===== src/rtl/cordic_vectoring.sv =====
// Iterative vectoring-mode CORDIC: (x0, y0) in Q7.8 -> magnitude (Q7.8) and
// atan2(y0, x0) in degrees (Q8.8), one micro-rotation per clock.
module cordic_vectoring #(
    parameter int WIDTH = 16,
    parameter int FRAC  = 8,
    parameter int ITER  = 12,
    parameter int GUARD = 4
) (
    input  logic                    clk_i,
    input  logic                    rst_i,
    input  logic                    start_i,
    input  logic signed [WIDTH-1:0] x0_i,
    input  logic signed [WIDTH-1:0] y0_i,
    output logic signed [WIDTH-1:0] mag_o,
    output logic signed [WIDTH:0]   zn_o,
    output logic                    busy_o,
    output logic                    done_o
);

    localparam int IW     = WIDTH + GUARD + 2;
    localparam int SF     = FRAC + GUARD;
    localparam int MS     = 2 * GUARD + FRAC;
    localparam int PW     = IW + SF + 2;
    localparam int CW     = 5;
    localparam int SH_UP  = (SF >= 12) ? SF - 12 : 0;
    localparam int SH_DN  = (SF >= 12) ? 0 : 12 - SF;
    localparam int ZR_SH  = (GUARD > 0) ? GUARD - 1 : 0;

    // Angle table and gain constant are tabulated at 2^12 and rescaled to the datapath.
    localparam longint K_SF = (64'sd2487 <<< SH_UP) >>> SH_DN;
    localparam logic signed [PW-1:0]  K_W       = PW'(K_SF);
    localparam logic signed [PW-1:0]  RND_M     = PW'(64'sd1 <<< (MS - 1));
    localparam logic signed [PW-1:0]  MAG_MAX   = PW'((64'sd1 <<< (WIDTH - 1)) - 64'sd1);
    localparam logic signed [WIDTH-1:0] MAG_SAT = {1'b0, {(WIDTH-1){1'b1}}};
    localparam logic signed [IW-1:0]  RND_Z     = (GUARD > 0) ? IW'(64'sd1 <<< ZR_SH) : '0;
    localparam logic signed [IW-1:0]  Z90       = IW'(64'sd90 <<< SF);
    localparam logic signed [IW-1:0]  Z180      = IW'(64'sd180 <<< FRAC);
    localparam logic signed [WIDTH:0] ZN180     = (WIDTH+1)'(64'sd180 <<< FRAC);

    function automatic logic signed [IW-1:0] atan_lut(input logic [3:0] idx);
        longint a;
        case (idx)
            4'd0:    a = 64'sd184320;
            4'd1:    a = 64'sd108810;
            4'd2:    a = 64'sd57492;
            4'd3:    a = 64'sd29183;
            4'd4:    a = 64'sd14649;
            4'd5:    a = 64'sd7331;
            4'd6:    a = 64'sd3667;
            4'd7:    a = 64'sd1833;
            4'd8:    a = 64'sd917;
            4'd9:    a = 64'sd458;
            4'd10:   a = 64'sd229;
            4'd11:   a = 64'sd115;
            4'd12:   a = 64'sd57;
            4'd13:   a = 64'sd29;
            4'd14:   a = 64'sd14;
            default: a = 64'sd7;
        endcase
        return IW'((a <<< SH_UP) >>> SH_DN);
    endfunction

    typedef enum logic [1:0] {S_IDLE = 2'd0, S_ITER = 2'd1, S_SCALE = 2'd2} state_t;

    state_t                  r_state, w_state_next;
    logic [CW-1:0]           r_cnt;
    logic signed [IW-1:0]    r_x, r_y, r_z;
    logic                    r_zero, r_negx;
    logic signed [WIDTH-1:0] r_mag;
    logic signed [WIDTH:0]   r_zn;
    logic                    r_done;

    logic                    w_load, w_step, w_finish, w_busy, w_last;
    logic signed [IW-1:0]    w_x0e, w_y0e, w_px, w_py, w_pz;
    logic signed [IW-1:0]    w_xs, w_ys, w_a, w_xn, w_yn, w_zn_acc, w_zr;
    logic signed [PW-1:0]    w_xw, w_prod, w_mag_full;
    logic signed [WIDTH-1:0] w_mag;
    logic signed [WIDTH:0]   w_zn;

    always_ff @(posedge clk_i) begin
        if (rst_i) r_state <= S_IDLE;
        else       r_state <= w_state_next;
    end

    assign w_last = (r_cnt == CW'(ITER - 1));

    always_comb begin
        w_state_next = r_state;
        case (r_state)
            S_IDLE:  if (start_i) w_state_next = S_ITER;
            S_ITER:  if (w_last)  w_state_next = S_SCALE;
            S_SCALE: w_state_next = S_IDLE;
            default: w_state_next = S_IDLE;
        endcase
    end

    always_comb begin
        w_load   = (r_state == S_IDLE) && start_i;
        w_step   = (r_state == S_ITER);
        w_finish = (r_state == S_SCALE);
        w_busy   = (r_state != S_IDLE);
    end

    // Quadrant pre-rotation brings the vector into the right half-plane.
    assign w_x0e = {{(IW-WIDTH){x0_i[WIDTH-1]}}, x0_i} <<< GUARD;
    assign w_y0e = {{(IW-WIDTH){y0_i[WIDTH-1]}}, y0_i} <<< GUARD;

    always_comb begin
        w_px = w_x0e;
        w_py = w_y0e;
        w_pz = '0;
        if (x0_i[WIDTH-1]) begin
            if (!y0_i[WIDTH-1]) begin
                w_px = w_y0e;
                w_py = -w_x0e;
                w_pz = Z90;
            end else begin
                w_px = -w_y0e;
                w_py = w_x0e;
                w_pz = -Z90;
            end
        end
    end

    assign w_xs     = r_x >>> r_cnt;
    assign w_ys     = r_y >>> r_cnt;
    assign w_a      = atan_lut(r_cnt[3:0]);
    assign w_xn     = r_y[IW-1] ? (r_x - w_ys) : (r_x + w_ys);
    assign w_yn     = r_y[IW-1] ? (r_y + w_xs) : (r_y - w_xs);
    assign w_zn_acc = r_y[IW-1] ? (r_z - w_a)  : (r_z + w_a);

    assign w_xw       = {{(PW-IW){r_x[IW-1]}}, r_x};
    assign w_prod     = w_xw * K_W;
    assign w_mag_full = (w_prod + RND_M) >>> MS;
    assign w_mag      = (w_mag_full > MAG_MAX) ? MAG_SAT : w_mag_full[WIDTH-1:0];

    // Angles that drift past +/-180 by the residual error are folded onto +180.
    assign w_zr = (r_z + RND_Z) >>> GUARD;
    assign w_zn = ((w_zr > Z180) || (w_zr <= -Z180)) ? ZN180 : w_zr[WIDTH:0];

    always_ff @(posedge clk_i) begin
        if (rst_i) begin
            r_x    <= '0;
            r_y    <= '0;
            r_z    <= '0;
            r_cnt  <= '0;
            r_zero <= 1'b0;
            r_negx <= 1'b0;
            r_mag  <= '0;
            r_zn   <= '0;
            r_done <= 1'b0;
        end else begin
            r_done <= w_finish;
            if (w_load) begin
                r_x    <= w_px;
                r_y    <= w_py;
                r_z    <= w_pz;
                r_cnt  <= '0;
                r_zero <= (x0_i == '0) && (y0_i == '0);
                r_negx <= x0_i[WIDTH-1] && (y0_i == '0);
            end else if (w_step) begin
                r_x   <= w_xn;
                r_y   <= w_yn;
                r_z   <= w_zn_acc;
                r_cnt <= w_last ? '0 : r_cnt + CW'(1);
            end
            if (w_finish) begin
                r_mag <= r_zero ? '0 : w_mag;
                r_zn  <= r_zero ? '0 : (r_negx ? ZN180 : w_zn);
            end
        end
    end

    assign mag_o  = r_mag;
    assign zn_o   = r_zn;
    assign busy_o = w_busy;
    assign done_o = r_done;

endmodule


===== config.mk =====
export PLATFORM = asap7
export DESIGN_NAME = cordic_vectoring
export DESIGN_NICKNAME = d
export VERILOG_FILES = /design/src/rtl/cordic_vectoring.sv
export SDC_FILE = /design/constraint.sdc
export NUM_CORES = 1
export LEC_CHECK = 0
export BUFFER_PORTS_ARGS = -buffer_cell BUFx4_ASAP7_75t_R
export CAP_MARGIN = 25
export CORE_UTILIZATION = 40
export CORNER = TC
export DETAILED_ROUTE_END_ITERATION = 10
export PLACE_DENSITY = 0.56
export RECOVER_POWER = 50
export SLEW_MARGIN = 0
export SYNTH_ARGS = -nofsm -noshare
export SYNTH_HDL_FRONTEND = slang
export SYNTH_SLANG_ARGS = --single-unit

===== constraint.sdc =====
# times in ps, capacitances in fF
create_clock -name clk_i -period 900 [get_ports clk_i]
set_input_delay 135 -clock clk_i [delete_from_list [all_inputs] [get_ports clk_i]]
set_output_delay 135 -clock clk_i [all_outputs]
set_load 0.5 [all_outputs]

# Yosys cells after proc, flatten, opt, wreduce, memory -nomap -nowiden
# Memories as Yosys holds them, arrays and structs flattened. A register that Yosys moved wholly into a read port is not among the register bits.
# Cells that the tools add are included.
# word_totals
reg_bits,109
rom_bits,288
input_bits,35
output_inout_bits,35
elab_cells,70
n_memories,1
# memory_table
memory,words,width,read_ports,rd_ports_with_merged_regs,write_ports,line,source
(name not given),16,18,1,1,0,42,case (idx)
# classes
add_sub_neg,11
mul,1
order_cmp,3
n_eq_ne,5
shifts,2
mux,26
reduce_logical,11
# op_table
operator,n
$mux 22,15
$add 22x22->22,3
$sub 22x22->22,3
$mux 17,3
$neg 20->22,2
$sshr 22x5->22,2
$add 35x17->36 const B,1
$mul 22x13->35 const B,1
$logic_not 16->1,2
$mux 16,2
$add 22x5->22 const B,1
$gt 20x16->1 const B,1
$gt 18x17->1 const B,1
$le 18x17->1 const B,1
$mux 4,2
$add 5x1->5 const B,1
$eq 5x4->1 const B,1
$mux 5,1
$mux 2,2
$pmux 2 s2,1
$reduce_bool 2->1,2
$logic_and 1x1->1,3
$eq 2x1->1 const B,1
$eq 2x2->1 const B,1
other kinds (6),6

# Depth between registers and ports, before layout
# Gate-level depths: netlist of the first run.
# depth
ltp_word,6
depth_mapped,31
mapped_depth_nobuf,27

# Least setup slack after synthesis of the first run
# Ideal clock, no wire load.
# synth_timing
path_type,flip-flop to flip-flop
from,register r_x[5]
to,"register r_mag[0], in the netlist mag_o[0]"
setup_time_ps,20.1
arrival_ps,958.1
required_time_ps,879.9
slack_ps,-78.2
path_stages_with_launch,30
n_path_buf,3
period_less_slack_ps,978.2
cell_sequence,DFFHQNx1 > BUFx2 > BUFx2 > OR2x2 > INVx1 > FAx1 > INVx1 > FAx1 > INVx1 > FAx1 > INVx1 > FAx1 > XOR2x2 > AND3x1 > AO21x1 > AO32x1 > NAND2x1 > AO211x2 > AO21x1 > AO21x1 > AO221x1 > AO32x1 > AND4x1 > OA31x2 > OR4x1 > AO21x1 > AO32x1 > BUFx2 > NAND2x1 > OA211x2
# synth_between
elab_chain_len,5
# synth_lines
item,line,source
from (decl),67,"logic signed [IW-1:0] r_x, r_y, r_z;"
from (signal assigned),155,r_x <= w_px;
from (signal assigned),162,r_x <= w_xn;
$mul 22x13->35 (*),133,assign w_prod = w_xw * K_W;
$add 35x17->36 (*),134,assign w_mag_full = (w_prod + RND_M) >>> MS;
$gt 20x16->1,135,assign w_mag = (w_mag_full > MAG_MAX) ? MAG_SAT : w_mag_full[WIDTH-1:0];
$mux 16 (*),135,
$mux 16 (*),168,r_mag <= r_zero ? '0 : w_mag;
to (signal assigned),168,
to (decl),69,logic signed [WIDTH-1:0] r_mag;
# Every way passes the cells marked *; elsewhere a longest branch is shown, timed or not.
# A chain may end at the register's enable or synchronous reset.

# Final worst setup path of the first run
# layout_timing
from,register r_x[8]
to,"register r_mag[1], in the netlist mag_o[1]"
# Same word-level chain as after synthesis.

==> results.toml, run 1 <==
[worst_setup_path]
worstSetupEndpointType = "flip-flop"
cp_slowest_stage_delay_ps = 61
critPathLaunchType = "flip-flop"
arrival_ps = 964
cp_max_fo = 8
crit_top_cell = "FAx1"
cp_slowest_cell = "DFFHQNx1"
path_class = "reg2reg"
cp.required_ps = 969

[timing]
fin_skew_ps = 9.621
setup-violations-final = 0
finalCritPeriodShare_pct = 99.40
setup_tns_ps = 0
rsz0062_at_grt = "true"
maxSlewHeadroom_pct = 26.17
finalHoldViolCount = 0
worst_pin_slew_ps = 236.3
fin_ws_ps = 5.370
layout_min_cycle_time_ps = 894.6
slew_viol_final = 0
max_freq_ghz = 1.118

[drt]
viasPerCell = 8.285
dr_wl_m3_um = 4242
highest_layer = "M7"
wire_per_inst_um = 2.729
num_vias = 25420
drt.antenna.violating_nets = 0
drc = 0
drt_wl_total_um = 8372
wl_m4_um = 669
wl_m2_um = 3253
firstDrtPassIters = 7
drtIter0Drc = 741

[floorplanning]
die_height_um = 30.09
start_util_pct = 40.51
row_count = 103
coreArea_um2 = 779.4
dieArea_um2 = 905.6
pin_count = 70
die_w_um = 30.09

[synthesis]
synth_comb_area_leader = "compound AO/OA/AOI/OAI gates"
synth-adder-area-share_pct = 8.428
synth-async-reset-ratio_pct = 0
ys_seq_area_share_pct = 11.73
synthTopCellsByCount = "INVx1, XNOR2x2, AO21x1"
synth_top_area_cell = "DFFHQNx1"
synth-simple-area-share_pct = 25.14
synth_area_leaders = "DFFHQNx1, XNOR2x2, FAx1"
syn_inst = 2724
synth.most_common_cell = "INVx1"
avgSynthCellArea_um2 = 0.1159
yosysWarnings = 1
ys_types = 46
synth_flop_cell = "DFFHQNx1"
synth_seq_cells = 127
synth-compound-area-share_pct = 31.27
netlist_area_um2 = 315.7
synth.net_count = 2863
yosysTopAreaCellShare_pct = 11.73
synth_xor_area_share_pct = 14.99

[clock_tree]
cts.htree.levels = 4
cts.sinks = 127
holdBufCountCts = 0
clkTransAtPathRegs_ps = 13
cts_root_buf = "BUFx8"
cts_max_path_buffers = 2
cts_tree = "built"
cts_buffers = 17
clkLatencyLatePin_ps = 85

[status]
status = "completed"

[power_and_ir_drop]
max-vdd-ir-drop_mv = 7.649
leakage_nw = 316.4
power_density_mw_per_mm2 = 12090

[place]
io_buffers = 69
placed_area_um2 = 330.5
dp_cells = 3020
place.gp.congestion = 0.6168
dpl_worst_slack_ps = -51.80
dpl.hpwl_um = 6662

[layout]
synthToLayoutAreaGrowth_pct = 7.592
final_area_um2 = 339.7
drive_gt1_share_pct = 44.45
fin_nets = 2936
num_antenna_cells = 0
fin_cells = 3068

[grt]
grt_pass1_wl_um = 12620
overflow = 0
grt_usage_pct = 11.07
grt_pass1_vias = 22390
grt_max_degree = 48

[job]
drv_cap = 0

[hold_path]
hold_path.class = "reg2reg"
[stage by stage]
step	util, %	power, mW	hold WS [ps]
after detailed placement	42.41	3.779	57.21
after CTS	43.55	4.098	57.81
after floorplan	-	3.364	53.24
final	43.58	4.107	57.16
after global placement	42.41	3.753	56.57
after global routing	43.58	4.284	58.86
[worst paths after layout]
path	start	to	slack, ps	cells after the start
worst max-delay path	r_x[8]$_SDFFE_PP0P_	mag_o[1]$_SDFFE_PP0P_	5	29
worst min register to register	r_z[1]$_SDFFE_PP0P_	r_z[1]$_SDFFE_PP0P_	57	1
worst max register to register	r_x[8]$_SDFFE_PP0P_	mag_o[1]$_SDFFE_PP0P_	5	29
worst min-delay path	r_z[1]$_SDFFE_PP0P_	r_z[1]$_SDFFE_PP0P_	57	1
[worst max-delay path, delay by kind of cell (launching register included)]
| family | cells | cell delay [ps] |
|---|---|---|
| compound gates | 10 | 272 |
| xor+xnor | 3 | 109 |
| fa+ha+maj | 4 | 177 |
| buf+inv | 7 | 142 |
| flops | 1 | 61 |
| simple gates | 5 | 118 |
[cell families after synthesis]
kind of cell / count (synthesis)
fa+ha+maj: 145
compound gates: 825
xor+xnor: 295
simple gates: 874
flops: 127
buf+inv: 458
[cells in the final DEF (no fill, tap or decap), drive strengths merged, types with 48 or more instances in the layout]
cell type  count
INV          278
BUF          265
XNOR2        230
AO21         197
NAND2        163
OR3          159
OA211        153
AND2         152
OA21         138
DFFHQN       127
OR2          110
NOR2         105
FA           104
AND3          95
XOR2          65
OAI21         63
AOI21         48
[sequential cells by signal, indices dropped and copies added (netlist names), 2 cells and up]
register and flops:
mag_o 16, w_a 18, r_z 22, r_state 2, r_x 22, r_y 22, zn_o 17, r_cnt 5
[final cells by class]
| cell class | instances | area (um2) |
|---|---|---|
| clock buffer | 22 | 6.444 |
| fill | 4029 | 439.7 |
| multi-input combinational | 2139 | 252.4 |
| tap | 258 | 7.523 |
| inverter | 269 | 11.96 |
| sequential | 127 | 37.06 |
| timing repair buffer | 243 | 23.23 |
| clock inverter | 10 | 1.079 |
[per-layer routing]
metal | up-vias | track usage [%]
M7 | - | 0.1726
M6 | 2 | 0.006849
M5 | 4 | 2.345
M4 | 125 | 2.293
M3 | 1446 | 23.06
M2 | 14380 | 25.77
M1 | 9460 | -
[report_power, final]
part	total, mW	internal [mW]	leakage [nW]	switching (mW)
logic	3.61	1.94	277	1.67
clock network	0.249	0.157	11.1	0.0916
registers	0.248	0.205	28.3	0.0429
total	4.11	2.30	316	1.81
[repair_timing]
item / 4_1_cts / 5_1_grt
gates resized for setup: 7 / 2
setup buffers: 12 / 4
gates cloned: 0 / 0
pin swaps: 36 / 22
setup endpoints to repair: 16 / 15
No activity file was read; power rests on OpenSTA's default activity.
==> run 2: changes to the inputs <==
Settings changed: HOLD_SLACK_MARGIN set to 3.0, MAX_ROUTING_LAYER set to M5.
==> results.toml, run 2 (same netlist as run 1, synthesis figures left out) <==
[power_and_ir_drop]
p_sw_share_pct = 43.76
total_power_mw = 4.131
power_density_mw_per_mm2 = 12160
power.internal_mw = 2.323
max-vdd-ir-drop_mv = 8.652
pwr-share-comb_pct = 87.7
leakage_nw = 316.9
clock_power_share_pct = 6.3
p_sw_mw = 1.808
seqPwrFrac_pct = 6.0

[timing]
max_freq_ghz = 1.111
finalCritPeriodShare_pct = 100.0
slew_viol_final = 0
finalHoldViolCount = 0
maxSlewHeadroom_pct = 31.11
worst_pin_slew_ps = 220.4
fin_ws_ps = -0.3871
setup-violations-final = 1
layout_min_cycle_time_ps = 900.4
rsz0062_at_grt = "true"
fin_skew_ps = 16.72
whs_ps = 57.72

[drt]
viasPerCell = 8.243
num_vias = 25270
drc = 0
drt.antenna.violating_nets = 0
drt_wl_total_um = 8386
firstDrtPassIters = 4
wire_per_inst_um = 2.735
drtIter0Drc = 664

[layout]
multi_input_area_um2 = 252.4
fin_cells = 3066
final_cell_mix = "INVx1, XNOR2x2, AO21x1"
layout_commonest_cell = "INVx1"
seqCellArea_um2 = 37.05
fillerInstances = 3984
drive_gt1_share_pct = 44.48
synthToLayoutAreaGrowth_pct = 7.619
fin_nets = 2935
biggestRegsByFlops = "r_x (22), r_y (22), r_z (22)"
num_antenna_cells = 0
final_area_um2 = 339.8

[worst_setup_path]
cp_slowest_stage_delay_ps = 75
cp_slowest_cell = "FAx1"
reg2reg_slack_ps = -0.4
worstSetupEndpointType = "flip-flop"
worst-path-buf-inv = 6
critPathLaunchType = "flip-flop"
cp.required_ps = 970
arrival_ps = 970
cp_max_fo = 12
cp_top_family = "compound AO/OA/AOI/OAI gates"
path_class = "reg2reg"

[place]
dp_cells = 3017
dpl_worst_slack_ps = -50.70
io_buffers = 69
dpl.hpwl_um = 6652
placed_area_um2 = 330.4
place.gp.congestion = 0.6943

[status]
status = "complete, but fails checks"
violations = "negative setup slack"

[job]
drv_cap = 0

[clock_tree]
cts_buffers = 17
cts_tree = "built"
cts_root_buf = "BUFx8"
cts.sinks = 127
cts.htree.levels = 4
clkTransAtPathRegs_ps = 13
holdBufCountCts = 0
cts_max_path_buffers = 2
clkLatencyLatePin_ps = 91

[grt]
grt_pass1_wl_um = 12640
grt_pass1_vias = 22370
overflow = 0
grt_max_degree = 48
grt_usage_pct = 14.46

[floorplanning]
die_w_um = 30.09
coreArea_um2 = 779.4
row_count = 103
die_height_um = 30.09
dieArea_um2 = 905.6
start_util_pct = 40.51
pin_count = 70

[hold_path]
hold_path.class = "reg2reg"
-- run 2: metrics by stage --
step	util, %	setup TNS, ps
global placement	42.39	-415.3
global route	43.60	-519.8
detailed placement	42.39	-642.7
finish	43.60	-0.3871
floorplan	-	-352.0
CTS	43.55	-49.46
-- run 2: worst paths after layout --
check | startpoint | cells after the start | endpoint
worst max-delay path | r_x[8]$_SDFFE_PP0P_ | 28 | mag_o[14]$_SDFFE_PP0P_
worst min-delay path | r_z[1]$_SDFFE_PP0P_ | 1 | r_z[1]$_SDFFE_PP0P_
worst max register to register | r_x[8]$_SDFFE_PP0P_ | 28 | mag_o[14]$_SDFFE_PP0P_
worst min register to register | r_z[1]$_SDFFE_PP0P_ | 1 | r_z[1]$_SDFFE_PP0P_
-- run 2: power by group through the flow --
stage	Clock, mW	Sequential [mW]	Combinational (mW)
after global routing	0.270	0.251	3.79
after floorplan	0	0.228	3.14
after CTS	0.263	0.249	3.59
after detailed placement	0	0.254	3.52
after global placement	0	0.253	3.49
final	0.260	0.249	3.62
-- run 2: layer usage --
| metal | part of all wire, % | global-route usage (%) | wire length, um |
|---|---|---|---|
| M7 | 0 | - | 0 |
| M4 | 8.3 | 2.237 | 697 |
| M2 | 39 | 26.02 | 3258 |
| M6 | 0 | - | 0 |
| M5 | 2.2 | 2.211 | 185 |
| M3 | 51 | 23.19 | 4245 |
-- run 2: cell type report --
class | count | area share (%)
clock buffers | 27 | 2.145
repair buffers | 242 | 6.814
well taps | 258 | 2.214
clock inverters | 4 | 0.1116
multi-input cells | 2139 | 74.28
inverters | 269 | 3.527
flip-flops and latches | 127 | 10.90
-- run 2: worst reg2reg max path, delay by kind of cell (launching register included) --
| family | cells | stage delay, ps |
|---|---|---|
| adders and majority gates | 3 | 158 |
| buffers and inverters | 6 | 144 |
| xor gates and xnor gates | 1 | 35 |
| DFF | 1 | 57 |
| AOI/OAI and AO/OA | 12 | 359 |
| and+or+nand+nor | 6 | 135 |
-- run 2: what timing repair did --
| action | 4_1_cts | 5_1_grt |
|---|---|---|
| setup buffers | 13 | 5 |
| pin swaps | 37 | 24 |
| hold endpoints to repair | 0 | 0 |
| setup endpoints to repair | 16 | 16 |
| resized for setup | 6 | 1 |
==> run 3: changes to the inputs <==
Settings changed: GPL_TIMING_DRIVEN set to 0, HOLD_SLACK_MARGIN 3.0 to 2.0, PLACE_DENSITY 0.56 to 0.54.
Clock period 900 ps to 1020 ps, I/O delays scaled along.
==> results.toml, run 3 (same netlist as run 1, synthesis figures left out) <==
[status]
status = "completed"

[timing]
whs_ps = 56.99
layout_min_cycle_time_ps = 993.3
finalCritPeriodShare_pct = 97.38
maxSlewHeadroom_pct = 54.75
fin_skew_ps = 7.106
setup-violations-final = 0
worst_pin_slew_ps = 144.8
max_freq_ghz = 1.007
finalHoldViolCount = 0
slew_viol_final = 0

[place]
dpl.hpwl_um = 7781
placed_area_um2 = 330.3
io_buffers = 69
place.gp.congestion = 0.7707

[layout]
fin_nets = 2977
drive_gt1_share_pct = 45.11
final_cell_mix = "INVx1, XNOR2x2, AO21x1"
layout_commonest_cell = "INVx1"
synthToLayoutAreaGrowth_pct = 7.994
num_antenna_cells = 0
final_area_um2 = 341.0
fillerInstances = 4091
seqCellArea_um2 = 37.08
biggestRegsByFlops = "r_x (22), r_y (22), r_z (22)"
multi_input_area_um2 = 252.1

[worst_setup_path]
reg2reg_slack_ps = 27
path_class = "reg2reg"
cp_top_family = "compound AO/OA/AOI/OAI gates"
critPathLaunchType = "flip-flop"
arrival_ps = 1068
worst-path-buf-inv = 6
cp_max_fo = 10
r2r_start = "r_y[21]$_SDFFE_PP0P_"
reg2regPathDepth = 24
cp.required_ps = 1095
cp_slowest_stage_delay_ps = 69
cp_slowest_cell = "DFFHQNx1"
worstSetupEndpointType = "flip-flop"
cp_cell_sequence = "BUFx2 > BUFx2 > BUFx2 > BUFx2 > BUFx2 > BUFx2 > AND2x2 > XNOR2x2 > FAx1 > FAx1 > OR2x2 > AO21x1 > AO32x1 > OA21x2 > AOI221x1 > OA31x2 > OA211x2 > OA22x2 > AO32x1 > OR4x1 > OA211x2 > OA211x2 > OA211x2 > OR3x1"
crit_top_cell = "BUFx2"
reg2reg_to = "r_x[21]$_SDFFE_PP0P_"

[drt]
firstDrtPassIters = 6
dr_wl_m3_um = 4712
drt.antenna.violating_nets = 0
viasPerCell = 8.525
highest_layer = "M5"
wire_per_inst_um = 3.104
wl_m2_um = 3773
drc = 0
drt_wl_total_um = 9651
wl_m4_um = 871
num_vias = 26500
drtIter0Drc = 738

[floorplanning]
coreArea_um2 = 779.4
die_w_um = 30.09
dieArea_um2 = 905.6
start_util_pct = 40.51
row_count = 103
die_height_um = 30.09
pin_count = 70

[clock_tree]
clkLatencyLatePin_ps = 85
clkTransAtPathRegs_ps = 13
holdBufCountCts = 0
cts.sinks = 127
cts.htree.levels = 4
cts_buffers = 17
cts_root_buf = "BUFx8"
cts_max_path_buffers = 2
cts_tree = "built"

[hold_path]
worstHoldPathCells = 1
min_from = "r_z[1]$_SDFFE_PP0P_"
hold_path.class = "reg2reg"
min_to = "r_z[1]$_SDFFE_PP0P_"

[power_and_ir_drop]
leakage_nw = 315.1
max-vdd-ir-drop_mv = 7.369
power_density_mw_per_mm2 = 10420
total_power_mw = 3.555

[grt]
grt_pass1_vias = 22580
grt_usage_pct = 16.44
overflow = 0
grt_pass1_wl_um = 13840
grt_max_degree = 17

[job]
drv_cap = 0
-- run 3: cell types whose count changed in the layout (fill, tap and decap cells not counted), sizes merged --
cell | before | now
INV | 273 | 276
BUF | 269 | 309
-- run 3: layer usage --
layer / global-route usage (%) / vias up
M5: 3.027 / 0
M4: 3.066 / 150
M7: - / -
M2: 29.65 / 15130
M6: - / 0
M3: 25.54 / 1689
M1: - / 9539
-- run 3: worst max-delay path by stage --
stage	cells after the start	endpoint	from
2_1_floorplan	29	mag_o[0]$_SDFFE_PP0P_	r_x[5]$_SDFFE_PP0P_
3_3_place_gp	29	mag_o[0]$_SDFFE_PP0P_	r_x[5]$_SDFFE_PP0P_
3_5_place_dp	29	mag_o[0]$_SDFFE_PP0P_	r_x[4]$_SDFFE_PP0P_
4_1_cts	30	mag_o[0]$_SDFFE_PP0P_	r_x[4]$_SDFFE_PP0P_
5_1_grt	31	mag_o[3]$_SDFFE_PP0P_	r_x[4]$_SDFFE_PP0P_
6_report	24	r_x[21]$_SDFFE_PP0P_	r_y[21]$_SDFFE_PP0P_
-- run 3: metrics by stage --
step / worst slack (ps) / TNS [ps] / std cells / util, %
2_1_floorplan: 41.77 / 0 / 2724 / -
3_3_place_gp: -47.42 / -621.3 / 3051 / 42.38
3_5_place_dp: -64.44 / -877.7 / 3051 / 42.38
4_1_cts: 2.963 / 0 / 3097 / 43.57
5_1_grt: -0.8590 / -2.513 / 3109 / 43.75
6_report: 26.71 / 0 / 3109 / 43.75
-- run 3: repair_timing --
item,CTS,global route
resized for setup,4,16
endpoints found under the setup margin,15,16
setup buffers,14,15
pin swaps,8,21
hold endpoints to repair,0,0
-- run 3: power breakdown --
group,leakage (nW),switching (mW),internal [mW],total (mW)
logic,274,1.49,1.62,3.12
clock network,12.4,0.0814,0.157,0.239
registers,28.4,0.0195,0.181,0.201
-- run 3: final cells by class --
type / count / area share, %
multi-input combinational: 2139 / 73.93
sequential: 127 / 10.87
buffer: 186 / 4.357
inverter: 269 / 3.464
timing repair buffer: 98 / 2.809
tap: 258 / 2.206
clock buffer: 25 / 2.164
clock inverter: 7 / 0.1924
